File: config.mk
export PLATFORM = asap7
export DESIGN_NAME = wing_butled_ctrl_flat
export DESIGN_NICKNAME = d
export VERILOG_FILES = /design/src/rtl/wing_butled_ctrl_if.sv /design/src/rtl/wing_butled_ctrl.sv /design/src/flat_wrapper.sv
export SDC_FILE = /design/constraint.sdc
export NUM_CORES = 1
export LEC_CHECK = 0
export BUFFER_PORTS_ARGS = -buffer_cell BUFx2_ASAP7_75t_R
export CAP_MARGIN = 20
export CORE_MARGIN = 1.5
export CORE_UTILIZATION = 60
export CORNER = BC
export CTS_CLUSTER_SIZE = 8
export DETAILED_ROUTE_END_ITERATION = 12
export PLACE_DENSITY = 0.82
export SYNTH_ARGS = -nofsm -noshare
export SYNTH_HDL_FRONTEND = slang
export SYNTH_SLANG_ARGS = --single-unit
File: constraint.sdc
# times in ps, capacitances in fF
create_clock -name clk -period 370 [get_ports clk]
set_input_delay 74 -clock clk [delete_from_list [all_inputs] [get_ports clk]]
set_output_delay 74 -clock clk [all_outputs]
set_load 10 [all_outputs]
File: src/rtl/wing_butled_ctrl_if.sv
// Wing bus between board pins, the dut and the button/LED controller.
// CHANNELS and PWM_BITS must match the values given to the controller.
interface wing_butled_ctrl_if #(
  parameter int CHANNELS = 4,
  parameter int PWM_BITS = 8
);
  logic [CHANNELS-1:0]          btn_raw;
  logic [CHANNELS-1:0]          buttons;
  logic [CHANNELS-1:0]          btn_press;
  logic [CHANNELS-1:0]          btn_release;
  logic [2*CHANNELS-1:0]        led_mode;
  logic [PWM_BITS*CHANNELS-1:0] led_duty;
  logic [CHANNELS-1:0]          led_pad;

  // Pins/dut side: drives raw buttons and LED requests, sees clean results.
  modport master (
    output btn_raw, led_mode, led_duty,
    input  buttons, btn_press, btn_release, led_pad
  );

  // Controller side.
  modport slave (
    input  btn_raw, led_mode, led_duty,
    output buttons, btn_press, btn_release, led_pad
  );
endinterface

File: src/rtl/wing_butled_ctrl.sv
// Button/LED wing controller: per channel a 2-flop synchroniser, a restart-on-
// bounce debouncer with registered press/release pulses, and an LED driver
// selecting off/on/PWM/follow-button. PWM uses one shared prescaler and phase
// counter; duty is shadowed at the period boundary so a period never glitches.
module wing_butled_ctrl #(
  parameter int CHANNELS          = 4,
  parameter int DEBOUNCE_CYCLES   = 320000,
  parameter int PWM_BITS          = 8,
  parameter int PWM_DIV           = 125,
  parameter int BUTTON_ACTIVE_LOW = 0,
  parameter int LED_ACTIVE_LOW    = 0
) (
  input  logic            clk,
  input  logic            reset,
  wing_butled_ctrl_if.slave bus
);

  localparam int CNT_W = $clog2(DEBOUNCE_CYCLES + 1);
  localparam int PRE_W = (PWM_DIV > 1) ? $clog2(PWM_DIV) : 1;

  localparam logic [CNT_W-1:0]    CNT_LAST  = CNT_W'(DEBOUNCE_CYCLES - 1);
  localparam logic [PRE_W-1:0]    PRE_LAST  = PRE_W'(PWM_DIV - 1);
  localparam logic [PWM_BITS-1:0] PHASE_MAX = {PWM_BITS{1'b1}};
  localparam logic                BTN_INV   = (BUTTON_ACTIVE_LOW != 0);
  localparam logic                LED_INV   = (LED_ACTIVE_LOW != 0);

  logic [CHANNELS-1:0]          r_sync1;
  logic [CHANNELS-1:0]          r_sync2;
  logic [CNT_W-1:0]             r_cnt [CHANNELS];
  logic [CHANNELS-1:0]          r_stable;
  logic [CHANNELS-1:0]          r_buttons;
  logic [CHANNELS-1:0]          r_press;
  logic [CHANNELS-1:0]          r_release;
  logic [PRE_W-1:0]             r_pre;
  logic [PWM_BITS-1:0]          r_phase;
  logic [PWM_BITS*CHANNELS-1:0] r_shadow;
  logic [CHANNELS-1:0]          r_led;
  logic                         w_tick;
  logic [CHANNELS-1:0]          w_lit;

  // Normalise polarity to 1 = pressed, then bring raw pins into the clock domain.
  always_ff @(posedge clk) begin
    if (reset) begin
      r_sync1 <= '0;
      r_sync2 <= '0;
    end else begin
      r_sync1 <= bus.btn_raw ^ {CHANNELS{BTN_INV}};
      r_sync2 <= r_sync1;
    end
  end

  // Debounce: accept a new level only after it has differed from the stable
  // level for DEBOUNCE_CYCLES consecutive cycles; any bounce restarts the count.
  always_ff @(posedge clk) begin
    if (reset) begin
      r_stable <= '0;
      for (int i = 0; i < CHANNELS; i++) begin
        r_cnt[i] <= '0;
      end
    end else begin
      for (int i = 0; i < CHANNELS; i++) begin
        if (r_sync2[i] != r_stable[i]) begin
          if (r_cnt[i] == CNT_LAST) begin
            r_stable[i] <= r_sync2[i];
            r_cnt[i]    <= '0;
          end else begin
            r_cnt[i]    <= r_cnt[i] + CNT_W'(1);
          end
        end else begin
          r_cnt[i] <= '0;
        end
      end
    end
  end

  // Publish the debounced level with press/release pulses aligned to its change.
  always_ff @(posedge clk) begin
    if (reset) begin
      r_buttons <= '0;
      r_press   <= '0;
      r_release <= '0;
    end else begin
      r_buttons <= r_stable;
      r_press   <= r_stable & ~r_buttons;
      r_release <= ~r_stable & r_buttons;
    end
  end

  assign w_tick = (r_pre == PRE_LAST);

  // Shared PWM timebase: prescaler wraps at PWM_DIV, phase advances on each tick.
  always_ff @(posedge clk) begin
    if (reset) begin
      r_pre   <= '0;
      r_phase <= '0;
    end else if (w_tick) begin
      r_pre   <= '0;
      r_phase <= r_phase + PWM_BITS'(1);
    end else begin
      r_pre   <= r_pre + PRE_W'(1);
    end
  end

  // Duty shadow reloads only as the phase wraps, keeping each period intact.
  always_ff @(posedge clk) begin
    if (reset) begin
      r_shadow <= '0;
    end else if (w_tick && (r_phase == PHASE_MAX)) begin
      r_shadow <= bus.led_duty;
    end else begin
      r_shadow <= r_shadow;
    end
  end

  // Per-channel lit decision from the requested mode.
  always_comb begin
    w_lit = '0;
    for (int i = 0; i < CHANNELS; i++) begin
      case (bus.led_mode[2*i +: 2])
        2'b00:   w_lit[i] = 1'b0;
        2'b01:   w_lit[i] = 1'b1;
        2'b10:   w_lit[i] = (r_phase < r_shadow[PWM_BITS*i +: PWM_BITS]);
        2'b11:   w_lit[i] = r_buttons[i];
        default: w_lit[i] = 1'b0;
      endcase
    end
  end

  // Register the pad drive with the board's LED polarity applied.
  always_ff @(posedge clk) begin
    if (reset) begin
      r_led <= {CHANNELS{LED_INV}};
    end else begin
      r_led <= w_lit ^ {CHANNELS{LED_INV}};
    end
  end

  assign bus.buttons     = r_buttons;
  assign bus.btn_press   = r_press;
  assign bus.btn_release = r_release;
  assign bus.led_pad     = r_led;

endmodule

File: src/flat_wrapper.sv
// flat-port wrapper written by rule: the top's interface ports become plain ports
module wing_butled_ctrl_flat 
#(
  parameter int CHANNELS          = 4,
  parameter int DEBOUNCE_CYCLES   = 320000,
  parameter int PWM_BITS          = 8,
  parameter int PWM_DIV           = 125,
  parameter int BUTTON_ACTIVE_LOW = 0,
  parameter int LED_ACTIVE_LOW    = 0
)
  (clk, reset, bus_btn_raw, bus_led_mode, bus_led_duty, bus_buttons, bus_btn_press, bus_btn_release, bus_led_pad);
  wing_butled_ctrl_if #(.CHANNELS(CHANNELS), .PWM_BITS(PWM_BITS)) bus_i ();
  input  logic clk;
  input  logic reset;
  input wire logic [$bits(bus_i.btn_raw)-1:0] bus_btn_raw;
  input wire logic [$bits(bus_i.led_mode)-1:0] bus_led_mode;
  input wire logic [$bits(bus_i.led_duty)-1:0] bus_led_duty;
  output wire logic [$bits(bus_i.buttons)-1:0] bus_buttons;
  output wire logic [$bits(bus_i.btn_press)-1:0] bus_btn_press;
  output wire logic [$bits(bus_i.btn_release)-1:0] bus_btn_release;
  output wire logic [$bits(bus_i.led_pad)-1:0] bus_led_pad;
  assign bus_i.btn_raw = bus_btn_raw;
  assign bus_i.led_mode = bus_led_mode;
  assign bus_i.led_duty = bus_led_duty;
  assign bus_buttons = bus_i.buttons;
  assign bus_btn_press = bus_i.btn_press;
  assign bus_btn_release = bus_i.btn_release;
  assign bus_led_pad = bus_i.led_pad;
  wing_butled_ctrl #(.CHANNELS(CHANNELS), .DEBOUNCE_CYCLES(DEBOUNCE_CYCLES), .PWM_BITS(PWM_BITS), .PWM_DIV(PWM_DIV), .BUTTON_ACTIVE_LOW(BUTTON_ACTIVE_LOW), .LED_ACTIVE_LOW(LED_ACTIVE_LOW)) u_core (.clk(clk), .reset(reset), .bus(bus_i));
endmodule
# --- Word-level counts from Yosys, hierarchy flattened ---
# Memory sizes are Yosys's and may differ from the RTL's.
# Cells that the tools add are included.
word_totals:
  reg_bits: 75
  ramBits: 76
  input_bits: 46
  out_inout_bits: 16
  wordCells: 134
  mem_count: 1
memory_table:
  columns: ["memory", "words", "word_bits", "read_ports", "rd_clocked_by_memory_dff", "wr", "line_no", "rtl"]
  rows:
  - ["u_core.r_cnt", 4, 19, 4, 0, 4, "wing_butled_ctrl.sv:29", "logic [CNT_W-1:0] r_cnt [CHANNELS];"]
op_classes:
  add_sub_neg: 6
  n_lt_le_gt_ge: 4
  n_eq_ne: 22
  n_mux: 62
  n_bitwise: 16
  n_reduce_logical: 10
ops:
  columns: ["op", "count"]
  rows:
  - ["$mux W19", 12]
  - ["$add A19 B1 Y19 const B", 4]
  - ["$eq A19 B19 Y1 const B", 4]
  - ["$mux W1", 46]
  - ["$lt A8 B8 Y1", 4]
  - ["$eq A2 B2 Y1 const B", 8]
  - ["$pmux W1 S4", 4]
  - ["$or A1 B1 Y1", 12]
  - ["$add A8 B1 Y8 const B", 1]
  - ["$and A4 B4 Y4", 2]
  - ["$eq A2 B1 Y1 const B", 4]
  - ["$eq A8 B8 Y1 const B", 1]
  - ["$logic_not A2 Y1", 4]
  - ["$not A4 Y4", 2]
  - ["$reduce_and A2 Y1", 4]
  - ["$add A7 B1 Y7 const B", 1]
  - ["$eq A7 B7 Y1 const B", 1]
  - ["$ne A1 B1 Y1", 4]
  - ["$reduce_or A2 Y1", 1]
  - ["$logic_and A1 B1 Y1", 1]

# --- Longest topological paths before layout ---
# Gate-level depths: netlist (run 1).
logic_depth:
  word_depth: 8
  ltp_mapped: 10
  ltp_nobuf: 7

# --- Worst setup path before layout (run 1) ---
# Ideal clock, no wire load.
synth_path:
  path_type: "register to register"
  start: "reg u_core.r_pre[5]"
  end: "reg u_core.r_shadow[19]"
  arrival_ps: 268.4
  required_ps: 354.8
  slack_ps: 86.4
  path_stages_with_launch: 11
  period_less_slack_ps: 283.6
  path_cell_list: "DFFHQNx1 > OR4x1 > OR4x1 > BUFx3 > OR3x1 > OR4x1 > OR4x1 > BUFx3 > BUFx6f > NAND2x1 > OA211x2"
synth_between:
  elab_chain_cells: 2
synth_rtl:
  columns: ["item", "line_no", "rtl"]
  rows:
  - ["start: declaration", "wing_butled_ctrl.sv:34", "logic [PRE_W-1:0] r_pre;"]
  - ["start signal: assignment", "wing_butled_ctrl.sv:100", "r_pre <= r_pre + PRE_W'(1);"]
  - ["$eq A7 B7 Y1", "wing_butled_ctrl.sv:89", "assign w_tick = (r_pre == PRE_LAST);"]
  - ["$logic_and A1 B1 Y1", "wing_butled_ctrl.sv:108", "end else if (w_tick && (r_phase == PHASE_MAX)) begin"]
  - ["end signal: assignment", "wing_butled_ctrl.sv:109", "r_shadow <= bus.led_duty;"]
  - ["end signal: assignment", "wing_butled_ctrl.sv:111", "r_shadow <= r_shadow;"]
  - ["end: declaration", "wing_butled_ctrl.sv:36", "logic [PWM_BITS*CHANNELS-1:0] r_shadow;"]
# Every way passes these cells.
# A chain may end at the register's enable or synchronous reset.

# --- Final worst setup path (run 1) ---
layout_path:
  start: "reg u_core.r_pre[5]"
  end: "reg u_core.r_shadow[14]"
# Same word-level chain as after synthesis.

==> flow_summary.yaml, run 1 <==
setup_path:
  crit_path_start_kind: "flop"
  critical_path.max_fanout: 65
  cp_data_required_time_ps: 421
  timing.critical_path.arrival_ps: 372
  worst_r2r_path_depth: 8
  crit_type: "reg2reg"
  reg2reg_to: "u_core.r_shadow[14]"
  flop_to_flop_setup_slack_ps: 50
  worstReg2RegStart: "u_core.r_pre[5]"
  worst_setup_path_end_kind: "flop"
  worst_setup_path_startpoint: "u_core.r_pre[5]"
cts:
  insertion_delay_ps: 62
  post_cts.repair.setup_buffers: 0
  cts-root-to-sink-buffers: 2
  tritoncts_buffer_count: 17
  cts_tree: "built"
  cts_sinks: 151
  count_of_hold_buffers_inserted_by_post_cts_repair: 0
  htree_num_levels: 4
  clkTransAtPathRegs_ps: 14
  clock-root-buffer: "BUFx4"
  cts_repair_resized_insts: 0
run:
  max_cap_violations: 0
timing:
  min_period_ps: 320
  setup_ws_ps: 49.6
  fin_worst_skew_ps: 3.94
  worst_pin_slew_ps: 115
  report.final.hold_viol_count: 0
  max_slew_margin: 0.642
  final_max_slew_viol_count: 0
  max_clock_freq_ghz: 3.12
  setup_repair_after_global_routing_missed_its_margin: "false"
  final_min_period_over_clock_period: 0.866
  finalHoldWorstSlack_ps: 23.5
  final_setup_tns_ps: 0
  setup_viol_count_final: 0
global_route:
  grt_util_all_layers: 0.0782
  grt_first_pass_wirelength_um: 2520
  grt_pass1_vias: 5627
  global_route.overflow_total: 0
  grt_start_max_net_pins: 66
min_path:
  min_from: "bus_btn_raw[0]"
  hold_depth: 2
  timing.hold.worst_endpoint: "u_core.r_sync1[0]"
  hp-class: "in2reg"
synth:
  ys.warnings.count: 1
  synthFlopType: "DFFHQNx1"
  asyncSetResetFlopFracSynth: 0
  synth.ff_latch_count: 151
  netlist_area_um2: 92.2
  synthDistinctLibCells: 32
  post_synthesis_sequential_area_ratio: 0.478
  syn_area_per_cell_um2: 0.139
  syn-num-nets: 711
  syn-instance-count: 665
placed_design:
  pre_cts_slack_ps: 66.5
  finalWeightedCongestion: 0.545
  detailed_place_hpwl_um: 1060
  buffer_ports.inserted: 61
  placedCellCount: 791
cells_and_area:
  register_area_um2: 44.0
  fin_util: 0.687
  area_growth_from_synthesis_to_layout_pct: 12.1
  n_fill_cell: 724
  fin_cells: 822
  antenna-diode-count: 0
  post_layout_net_count: 766
  drive_above_1_share: 0.318
  combined_area_of_the_multi_input_logic_cells_um2: 43.3
routing:
  post-route-drc-count: 0
  m4WireLength_um: 112
  route.top_layer_used: "M5"
  routed_wire_length_per_instance_um: 1.82
  detailroute.via_count: 5852
  detail_route.wirelength.m2_um: 564
  totalWireLength_um: 1490
  antenna_left: 0
  drt_iter0_markers: 194
  wl_m3_um: 769
  drt_pass1_iterations: 4
  viasPerCell: 7.12
die:
  fp.dieH_um: 15.4
  core_um2: 150
  pin_count: 62
  initial_utilization: 0.613
  rows: 45
  die_x_um: 15.4
  die-area_um2: 237
power:
  static-leakage-power_uw: 0.0655
  vdd_drop_max_mv: 4.22
  power.density_nw_per_um2: 12900
outcome:
  status: "completed"
area by class of cell:
type / instances / area share
inverter: 61 / 0.0258
timing repair buffer: 63 / 0.0453
sequential: 151 / 0.426
clock buffer: 29 / 0.0565
clock inverter: 2 / 0.00141
multi-input combinational: 426 / 0.419
tap: 90 / 0.0254
cells in the final DEF, fill, tap and decap left out, drive strengths merged:
master,n
AO32,1
AND3,83
OA211,44
OA21,8
OR2,26
OR5,10
AO22,3
AND4,3
AOI22,4
AOI21,2
AO211,1
OA222,7
AND2,27
XNOR2,6
INV,63
AO21,4
OR3,32
MAJ,3
OAI22,4
NOR2,17
NAND2,85
AND5,2
XOR2,17
DFFHQN,151
BUF,92
OR4,15
NOR3,1
OAI21,21
state kept, by name, summed over array words and instances, names as in the netlist, 7 cells and up:
register         count
u_core.r_pre         7
u_core.r_cnt        76
u_core.r_phase       8
u_core.r_shadow     32
power breakdown:
part	switching, uW	total, uW	internal, uW
clock network	235	672	437
registers	3.45	624	620
logic	17.4	35.7	18.3
cells in the mapped netlist (4+ instances only):
library cell / n / area, um^2
OR4x1: 15 / 1.53
BUFx2: 20 / 1.46
XNOR2x2: 5 / 0.802
OAI21x1: 21 / 2.45
OR2x2: 26 / 2.27
OAI22x1: 4 / 0.583
OR3x1: 32 / 2.80
XOR2x2: 17 / 2.73
BUFx3: 5 / 0.437
NAND2x1: 85 / 7.44
AO21x1: 4 / 0.350
OA222x2: 7 / 1.22
INVx1: 61 / 2.67
NOR2x1: 17 / 1.49
OA21x2: 8 / 0.816
AND3x1: 83 / 7.26
OR5x1: 10 / 1.17
DFFHQNx1: 151 / 44.0
OA211x2: 44 / 5.13
AND2x2: 26 / 2.27
AOI22x1: 4 / 0.583
stage by stage:
| step | area, um^2 | total power [uW] |
|---|---|---|
| finish | 103 | 1330 |
| global route | 103 | 1360 |
| CTS | 103 | 1340 |
| detailed placement | 97.3 | 679 |
| global placement | 97.3 | 678 |
| floorplan | 92.2 | 665 |
logic make-up (layout without fill, tap and decap cells):
logic type / count (synthesis) / count (layout) / synth area share
xor+xnor: 23 / 23 / 0.0402
flops: 151 / 151 / 0.478
compound gates: 99 / 99 / 0.131
fa+ha+maj: 3 / 3 / 0.00427
simple gates: 301 / 301 / 0.294
buf+inv: 88 / 155 / 0.0527
routing by layer:
metal	global-route usage	vias up
M1	-	2394
M2	0.164	3133
M3	0.162	267
M4	0.0302	58
M5	0.0229	0
M6	0	0
M7	0	-
worst max-delay path by stage:
stage / endpoint / slack, ps
finish: u_core.r_shadow[14] / 50
global route: u_core.r_shadow[11] / 51
CTS: u_core.r_shadow[12] / 70
detailed placement: u_core.r_shadow[13] / 66
global placement: u_core.r_shadow[17] / 73
floorplan: u_core.r_shadow[19] / 86
critical path, stage by stage (launching register included):
cell	delay (ps)
DFFHQNx1	47
OR4x1	29
OR4x1	44
OR3x1	33
OR4x1	28
OR4x2	33
BUFx6f	23
NAND2x1	19
OA211x2	22
Note: power is estimated with default switching activity, not from simulation.
==> inputs of run 2 (changes only) <==
- CORE_UTILIZATION: 60 -> 54
- PLACE_DENSITY: 0.82 -> 0.78
- clock period: 370 -> 290 ps (I/O delays scaled with it)
==> flow_summary.yaml, run 2 (synthesized netlist as in run 1, its figures left out) <==
placed_design:
  placed_area_um2: 98.9
  finalWeightedCongestion: 0.550
  detailed_place_hpwl_um: 1120
  buffer_ports.inserted: 61
die:
  core_um2: 165
  initial_utilization: 0.558
  rows: 47
  die_x_um: 16.1
  fp.dieH_um: 16.1
  die-area_um2: 258
  pin_count: 62
cells_and_area:
  layout.cells.most_common: "DFFHQNx1"
  drive_above_1_share: 0.334
  fin_util: 0.638
  antenna-diode-count: 0
  registers.top_by_ff_count: "u_core.r_cnt"
  stdcell_area_um2: 105
  area_growth_from_synthesis_to_layout_pct: 14.3
  largest_register_ff_count: 76
  largestRegisters: "u_core.r_cnt: 76 flops, u_core.r_shadow: 32 flops, u_core.r_phase: 8 flops"
  n_fill_cell: 822
  post_layout_net_count: 782
  leading_cell_types_in_the_layout_fill_and_taps_excluded: "151 x DFFHQNx1, 85 x NAND2x1, 83 x AND3x1"
power:
  vdd_drop_max_mv: 5.60
  static-leakage-power_uw: 0.0685
  power.density_nw_per_um2: 16700
timing:
  final_max_slew_viol_count: 0
  worst_pin_slew_ps: 76.2
  fin_worst_skew_ps: 4.89
  report.final.hold_viol_count: 0
  setup_repair_after_global_routing_missed_its_margin: "false"
  max_slew_margin: 0.762
  finalHoldWorstSlack_ps: 7.09
  max_clock_freq_ghz: 3.69
  final_setup_tns_ps: 0
  final_min_period_over_clock_period: 0.935
  setup_viol_count_final: 0
  min_period_ps: 271
cts:
  clkTransAtPathRegs_ps: 13
  htree_num_levels: 4
  tritoncts_buffer_count: 17
  clock-root-buffer: "BUFx4"
  insertion_delay_ps: 63
  cts_tree: "built"
  count_of_hold_buffers_inserted_by_post_cts_repair: 0
  cts_sinks: 151
  post_cts.repair.setup_buffers: 0
  cts-root-to-sink-buffers: 2
  cts_repair_resized_insts: 0
setup_path:
  worst_r2r_path_depth: 8
  timing.critical_path.arrival_ps: 324
  worst_setup_path_end_kind: "flop"
  crit_path_top_delay_cell: "DFFHQNx1"
  cp_data_required_time_ps: 343
  critPathMaxStageDelay_ps: 44
  critical_path.max_fanout: 32
  worst_path_most_repeated_cell: "OR4x1"
  worstReg2RegStart: "u_core.r_pre[6]"
  critical_path.cell_chain: "OR4x1 > OR4x1 > OR3x1 > OR4x1 > OR4x2 > BUFx6f > NAND2x1 > OA211x2"
  crit_path_start_kind: "flop"
  flop_to_flop_setup_slack_ps: 19
  crit_type: "reg2reg"
  reg2reg_to: "u_core.r_shadow[14]"
min_path:
  min_from: "bus_btn_raw[0]"
  timing.hold.worst_endpoint: "u_core.r_sync1[0]"
  hp-class: "in2reg"
  hold_depth: 2
routing:
  viasPerCell: 7.00
  antenna_left: 0
  post-route-drc-count: 0
  detail_route.wirelength.m2_um: 593
  m4WireLength_um: 93
  drt_pass1_iterations: 3
  totalWireLength_um: 1530
  drt_iter0_markers: 120
  wl_m3_um: 775
  detailroute.via_count: 5902
  routed_wire_length_per_instance_um: 1.81
global_route:
  grt_pass1_vias: 5832
  grt_start_max_net_pins: 48
  global_route.overflow_total: 0
  grt_util_all_layers: 0.0731
  grt_first_pass_wirelength_um: 2550
run:
  max_cap_violations: 0
outcome:
  status: "completed"
[run 2: area by class of cell]
class                   count  area (um^2)  area share
clock buffers              26         5.96      0.0566
clock inverters             6        0.467     0.00443
inverters                  61         2.67      0.0253
multi-input cells         426         43.3       0.411
flip-flops and latches    151         44.0       0.418
well taps                  94         2.74      0.0260
repair buffers             79         6.14      0.0583
[run 2: how the worst max path moves through the flow]
stage	start	to	slack (ps)
6_report	u_core.r_pre[6]	u_core.r_shadow[14]	19
5_1_grt	u_core.r_pre[6]	u_core.r_shadow[17]	13
4_1_cts	u_core.r_pre[6]	u_core.r_shadow[25]	24
3_5_place_dp	u_core.r_pre[3]	u_core.r_shadow[25]	22
3_3_place_gp	u_core.r_pre[3]	u_core.r_shadow[24]	25
2_1_floorplan	u_core.r_pre[5]	u_core.r_shadow[19]	6
[run 2: critical path: cells and delay by family, from the launching register on]
kind            cells  cell delay, ps
buf+inv             1              23
compound gates      1              21
simple gates        6             165
flops               1              44
[run 2: metal layers]
metal,part of all wire,vias to the layer above,track usage
M2,0.39,3195,0.149
M5,0.043,0,0.0284
M7,0,-,0
M6,0,0,0
M3,0.51,221,0.152
M4,0.061,59,0.0260
M1,-,2427,-
[run 2: power by group]
group / internal, uW / leakage [uW] / total [uW] / switching (uW)
clock network: 597 / 0.00613 / 914 / 317
registers: 791 / 0.0249 / 795 / 4.05
logic: 24.2 / 0.0375 / 46.9 / 22.7
total: 1410 / 0.0685 / 1760 / 344
[run 2: per-stage QoR]
stage | cells | setup slack, ps | total power, uW
after global routing | 843 | 12.7 | 1790
after detailed placement | 811 | 22.0 | 867
after floorplan | 665 | 6.37 | 848
after CTS | 843 | 24.3 | 1760
final | 843 | 18.8 | 1760
after global placement | 811 | 24.8 | 866
